## src/rtl/m_store_sequencer.sv

```systemverilog
// Store sequencer: turns one LSU store into one or two aligned data-bus write beats
// and reports done, fault (bus error, timeout, illegal funct3) or misalignment.
module m_store_sequencer #(
  parameter bit          SPLIT_MISALIGNED = 1'b1,
  parameter int unsigned TIMEOUT_CYC      = 64
) (
  input  logic        clk,
  input  logic        rst,
  input  logic        st_valid,
  output logic        st_ready,
  input  logic [2:0]  st_func3,
  input  logic [31:0] st_addr,
  input  logic [31:0] st_data,
  output logic        dbus_req,
  output logic        dbus_we,
  output logic [31:0] dbus_addr,
  output logic [3:0]  dbus_byte_en,
  output logic [31:0] dbus_wdata,
  input  logic        dbus_ack,
  input  logic        dbus_err,
  output logic        st_done,
  output logic        st_fault,
  output logic        st_misaligned
);

  typedef enum logic [1:0] {IDLE, BEAT0, BEAT1, REPORT} state_t;

  localparam logic [8:0] TIMEOUT_LIM = 9'(TIMEOUT_CYC);

  state_t      state_q, state_d;
  logic        req_q, req_d;
  logic [31:0] addr_q, addr_d;
  logic [3:0]  en_q, en_d;
  logic [31:0] wdata_q, wdata_d;
  logic [31:0] b1_addr_q, b1_addr_d;
  logic [3:0]  b1_en_q, b1_en_d;
  logic [31:0] b1_data_q, b1_data_d;
  logic [7:0]  cnt_q, cnt_d;
  logic        done_q, done_d;
  logic        fault_q, fault_d;
  logic        mis_q, mis_d;

  logic [1:0]  off;
  logic [7:0]  base_mask;
  logic [31:0] masked_data;
  logic [7:0]  mask8;
  logic [63:0] data64;
  logic        illegal_f3;
  logic        is_misaligned;
  logic        timed_out;

  // Lane placement of the incoming store across a two-word window.
  always_comb begin
    off         = st_addr[1:0];
    base_mask   = 8'h00;
    masked_data = 32'h0;
    case (st_func3)
      3'd0: begin base_mask = 8'h01; masked_data = {24'h0, st_data[7:0]};  end
      3'd1: begin base_mask = 8'h03; masked_data = {16'h0, st_data[15:0]}; end
      3'd2: begin base_mask = 8'h0F; masked_data = st_data;                end
      default: ;
    endcase
    mask8         = base_mask << off;
    data64        = {32'h0, masked_data} << {off, 3'b000};
    illegal_f3    = (st_func3 > 3'd2);
    is_misaligned = ((st_func3 == 3'd1) && off[0]) ||
                    ((st_func3 == 3'd2) && (off != 2'd0));
  end

  assign timed_out = (({1'b0, cnt_q} + 9'd1) == TIMEOUT_LIM);

  always_comb begin
    state_d   = state_q;
    req_d     = req_q;
    addr_d    = addr_q;
    en_d      = en_q;
    wdata_d   = wdata_q;
    b1_addr_d = b1_addr_q;
    b1_en_d   = b1_en_q;
    b1_data_d = b1_data_q;
    cnt_d     = cnt_q;
    done_d    = 1'b0;
    fault_d   = 1'b0;
    mis_d     = 1'b0;
    case (state_q)
      IDLE: begin
        if (st_valid) begin
          if (illegal_f3) begin
            fault_d = 1'b1;
            state_d = REPORT;
          end else if (!SPLIT_MISALIGNED && is_misaligned) begin
            mis_d   = 1'b1;
            state_d = REPORT;
          end else begin
            state_d   = BEAT0;
            req_d     = 1'b1;
            addr_d    = {st_addr[31:2], 2'b00};
            en_d      = mask8[3:0];
            wdata_d   = data64[31:0];
            b1_addr_d = {st_addr[31:2], 2'b00} + 32'd4;
            b1_en_d   = mask8[7:4];
            b1_data_d = data64[63:32];
            cnt_d     = 8'd0;
          end
        end
      end
      BEAT0, BEAT1: begin
        if (dbus_ack && !dbus_err && (state_q == BEAT0) && (b1_en_q != 4'h0)) begin
          state_d = BEAT1;
          addr_d  = b1_addr_q;
          en_d    = b1_en_q;
          wdata_d = b1_data_q;
          cnt_d   = 8'd0;
        end else if (dbus_ack || timed_out) begin
          // An ack in the timeout cycle still counts as a real response.
          done_d  = dbus_ack && !dbus_err;
          fault_d = !(dbus_ack && !dbus_err);
          state_d = REPORT;
          req_d   = 1'b0;
          addr_d  = 32'h0;
          en_d    = 4'h0;
          wdata_d = 32'h0;
          cnt_d   = 8'd0;
        end else begin
          cnt_d = cnt_q + 8'd1;
        end
      end
      REPORT: state_d = IDLE;
      default: state_d = IDLE;
    endcase
  end

  always_ff @(posedge clk or posedge rst) begin
    if (rst) begin
      state_q   <= IDLE;
      req_q     <= 1'b0;
      addr_q    <= 32'h0;
      en_q      <= 4'h0;
      wdata_q   <= 32'h0;
      b1_addr_q <= 32'h0;
      b1_en_q   <= 4'h0;
      b1_data_q <= 32'h0;
      cnt_q     <= 8'd0;
      done_q    <= 1'b0;
      fault_q   <= 1'b0;
      mis_q     <= 1'b0;
    end else begin
      state_q   <= state_d;
      req_q     <= req_d;
      addr_q    <= addr_d;
      en_q      <= en_d;
      wdata_q   <= wdata_d;
      b1_addr_q <= b1_addr_d;
      b1_en_q   <= b1_en_d;
      b1_data_q <= b1_data_d;
      cnt_q     <= cnt_d;
      done_q    <= done_d;
      fault_q   <= fault_d;
      mis_q     <= mis_d;
    end
  end

  assign st_ready      = (state_q == IDLE);
  assign dbus_req      = req_q;
  assign dbus_we       = req_q;
  assign dbus_addr     = addr_q;
  assign dbus_byte_en  = en_q;
  assign dbus_wdata    = wdata_q;
  assign st_done       = done_q;
  assign st_fault      = fault_q;
  assign st_misaligned = mis_q;

endmodule

```

## config.mk

```make
export PLATFORM = ihp-sg13g2
export DESIGN_NAME = m_store_sequencer
export DESIGN_NICKNAME = d
export VERILOG_FILES = /design/src/rtl/m_store_sequencer.sv
export SDC_FILE = /design/constraint.sdc
export NUM_CORES = 1
export LEC_CHECK = 0
export BUFFER_PORTS_ARGS = -buffer_cell sg13g2_buf_2
export CAP_MARGIN = 0
export CORE_ASPECT_RATIO = 0.5
export CORE_MARGIN = 20
export CORE_UTILIZATION = 35
export CTS_CLUSTER_SIZE = 6
export DETAILED_ROUTE_END_ITERATION = 6
export SYNTH_ARGS = -nofsm -noshare
export SYNTH_HDL_FRONTEND = slang
export SYNTH_SLANG_ARGS = --single-unit
```

## constraint.sdc

```tcl
create_clock -name clk -period 3 [get_ports clk]
set_clock_uncertainty 0.2 [all_clocks]
set_input_delay 0.15 -clock clk [delete_from_list [all_inputs] [get_ports clk]]
set_output_delay 0.15 -clock clk [all_outputs]
set_load 0.02 [all_outputs]
```

==> reports/metrics.cfg <==
[status]
outcome=finished with violations
violations=fanout limit

[worst_setup_path]
crit_end=b1_addr_q[31]
cp-end-kind=flop
critPathSlowestCell=dlygate4sd3_1
cp-startpoint=st_addr[3]
crit_chain=dlygate4sd3_1, buf_2, nand4_1, nor2_1, buf_1, nand3_1, or4_1, dlygate4sd3_1, nand3_1, dlygate4sd3_1
worst_setup_path_start_kind=primary input
cp.required_ps=2960
cp_top_family=buffers and inverters
rr_startpoint=state_q[0]
r2r-end=b1_addr_q[31]
cpPeakStageDelay_ps=390
critical_path.max_fanout=7
worst-path-buf-inv=5
crit_top_cell=dlygate4sd3_1
crit_arrival_ps=2630
worstRegToRegCells=9
critPathKind=primary input to flop
r2r_slack_ps=600
cp.depth=10

[clock_tree]
clk_pin_slew_ps=20
htreeDepth=5
clockBufferDepth=3
cts_num_sinks=136
clkLatencyLatePin_ps=290
ctsRootBufferMaster=buf_16
cts_tree=done
ctsResizeCount=0
cts-buffers-inserted=49

[floorplan]
die_x_um=319
ios=146
die_area_mm2=0.0571
rows=36
start_util_pct=35.8
fp.coreArea_mm2=0.0379
nWellTaps=0
die_h_um=179

[placement]
placed_area_mm2=0.0147
dpl.hpwl_mm=24.1
gp_congestion=0.484
portBuffers=142

[drt]
drtIter0Drc=424
route.detailed.drc=0
vias=6733
via_per_inst=6.15
wl_mm=31.7
ant_nets=0
wl_per_cell_um=28.9
first_pass_iters=5

[synthesis]
yosys_warnings=1
yosysUniqueCellTypes=35
synth-compound-area-share_pct=20.3
synth_cells=803
avgSynthCellArea_um2=16.9
ys_seq_area_share_pct=49.1
synth_comb_area_leader=compound AO/OA/AOI/OAI gates
synth.area.mux_share_pct=2.94
syn_area_mm2=0.0136
synth_seq_cells=136
synth-xor-area-share_pct=3.10
synth_simple_gate_area_share_pct=16.9

[global_routing]
track_usage_pct=7.19
grt_max_degree=17
grt_pass1_wl_mm=48.0
grt_overflow_total=0
antenna_found_initial=0
first_global_vias=6825

[finish]
fillerInstances=2141
layout-drive-gt1-share_pct=23.5
syn2layout_area_growth_pct=32.6
final_cell_area_mm2=0.0180
nets=1160
insertedDiodeCount=0

[sta]
fin_tns_setup_ps=0
clock.fmax_ghz=0.375
period_needed_ps=2670
drv_fanout=1
rsz0062_at_grt=no
drv_slew=0
setup_viol=0
slew_headroom_pct=82.3
finalCritPeriodShare_pct=89.0
hold_viol=0
worst_pin_slew_ps=443

[pwr]
p_leak_nw=1400
peakVddDrop_uv=13100
p_per_area_mw_per_mm2=520

[worst_hold_path]
hold_path.class=primary input to flop

[flow_run]
drv_cap=0

## kinds of logic after synthesis
kind of cell,after synthesis
simple gates,261
compound gates,260
buf+inv,94
mux,22
flops,136
xor+xnor,29
other cells,1
## flip-flops by register name, indices dropped and copies added, names as in the netlist
signal and count:
dbus_addr 30, dbus_byte_en 4, b1_en_q 3, b1_addr_q 30, st_done 1, state_q 2, cnt_q 8, b1_data_q 24
dbus_req 1, st_fault 1, dbus_wdata 32
## placed cells by master, fill, tap and decap left out, types with 7 or more instances in the layout
master,synthesis,final
nor2_2,15,15
nand2b_1,24,24
buf_2,14,145
nor3_1,7,7
dlygate4sd3_1,0,67
o21ai_1,117,117
and2_1,19,19
dfrbpq_1,136,136
xor2_1,21,21
a21oi_2,40,40
inv_1,28,36
a21oi_1,31,31
buf_16,5,49
nand3_1,19,19
xnor2_1,8,8
nand2_1,90,90
nand4_1,14,14
nor2_1,48,48
mux2_1,22,22
buf_1,31,86
a22oi_1,48,48
a21o_1,19,19
## where the power goes
group	switching (W)	internal, W
Sequential	0.000265	0.00353
Clock	0.000815	0.00237
Combinational	0.00142	0.000961
Total	0.00250	0.00686
## worst min-delay path by stage
stage | startpoint | to | slack, ps | depth (start not counted)
finish | st_data[19] | b1_data_q[11] | 20 | 5
global route | st_data[19] | b1_data_q[11] | 3 | 5
CTS | st_data[19] | b1_data_q[11] | 7 | 5
detailed placement | b1_addr_q[3] | b1_addr_q[3] | 80 | 2
global placement | b1_data_q[19] | b1_data_q[19] | 70 | 2
floorplan | st_valid | st_fault | 60 | 2
## per-stage QoR
step           util (%)  total power (W)  setup slack, ps  hold slack [ps]  cells
2_1_floorplan         -          0.00573              120             56.2    805
3_3_place_gp       38.7          0.00606              952             73.5    970
3_5_place_dp       38.7          0.00613              853             77.8    970
4_1_cts            47.5          0.00941              326             6.96   1094
5_1_grt            47.5          0.00977              177             2.83   1094
6_report           47.5          0.00936              330             21.6   1094
## worst register-to-register path, delay by kind of cell, from the launching register on
kind	cells	stage delay, ps
simple gates	4	690
buf+inv	5	1170
flops	1	210
## synthesized netlist by cell type (all sizes together)
master    n  area (µm²)
a221oi    5        72.6
o21ai   117        1060
nor3     10         112
a21oi    71         862
nand3    19         172
nor4      7         120
a21o     19         241
tielo     1        7.26
or3       1        12.7
buf      66         884
nand4    14         152
inv      28         152
mux2     22         399
dfrbpq  136        6660
or2       2        18.1
and4      1        14.5
or4       4        58.1
nand2    90         653
xor2     21         305
nand2b   25         232
and2     19         172
and3      3        38.1
nor2b     3        27.2
xnor2     8         116
nor2     63         512
a22oi    48         521
## cell type report
type,count,area (µm²),share of cell area (%)
Multi-Input combinational cell,572,5880,32.6
Clock inverter,8,43.5,0.242
Inverter,28,152,0.846
Sequential cell,136,6660,37.0
Clock buffer,49,2220,12.3
Tie cell,3,21.8,0.121
Timing Repair Buffer,298,3030,16.8
## routing by layer
metal | wire length (µm) | track usage (%) | up-vias
Metal4 | 978 | 0.0855 | 0
Metal2 | 19000 | 20.4 | 3083
Metal3 | 11700 | 9.72 | 173
Metal1 | - | - | 3477
Metal5 | 0 | 0 | -
## timing repair
action,4_1_cts,5_1_grt
setup buffers,0,0
hold buffers,67,0
endpoints found under the hold margin,102,0
No activity file was read; power rests on OpenSTA's default activity.
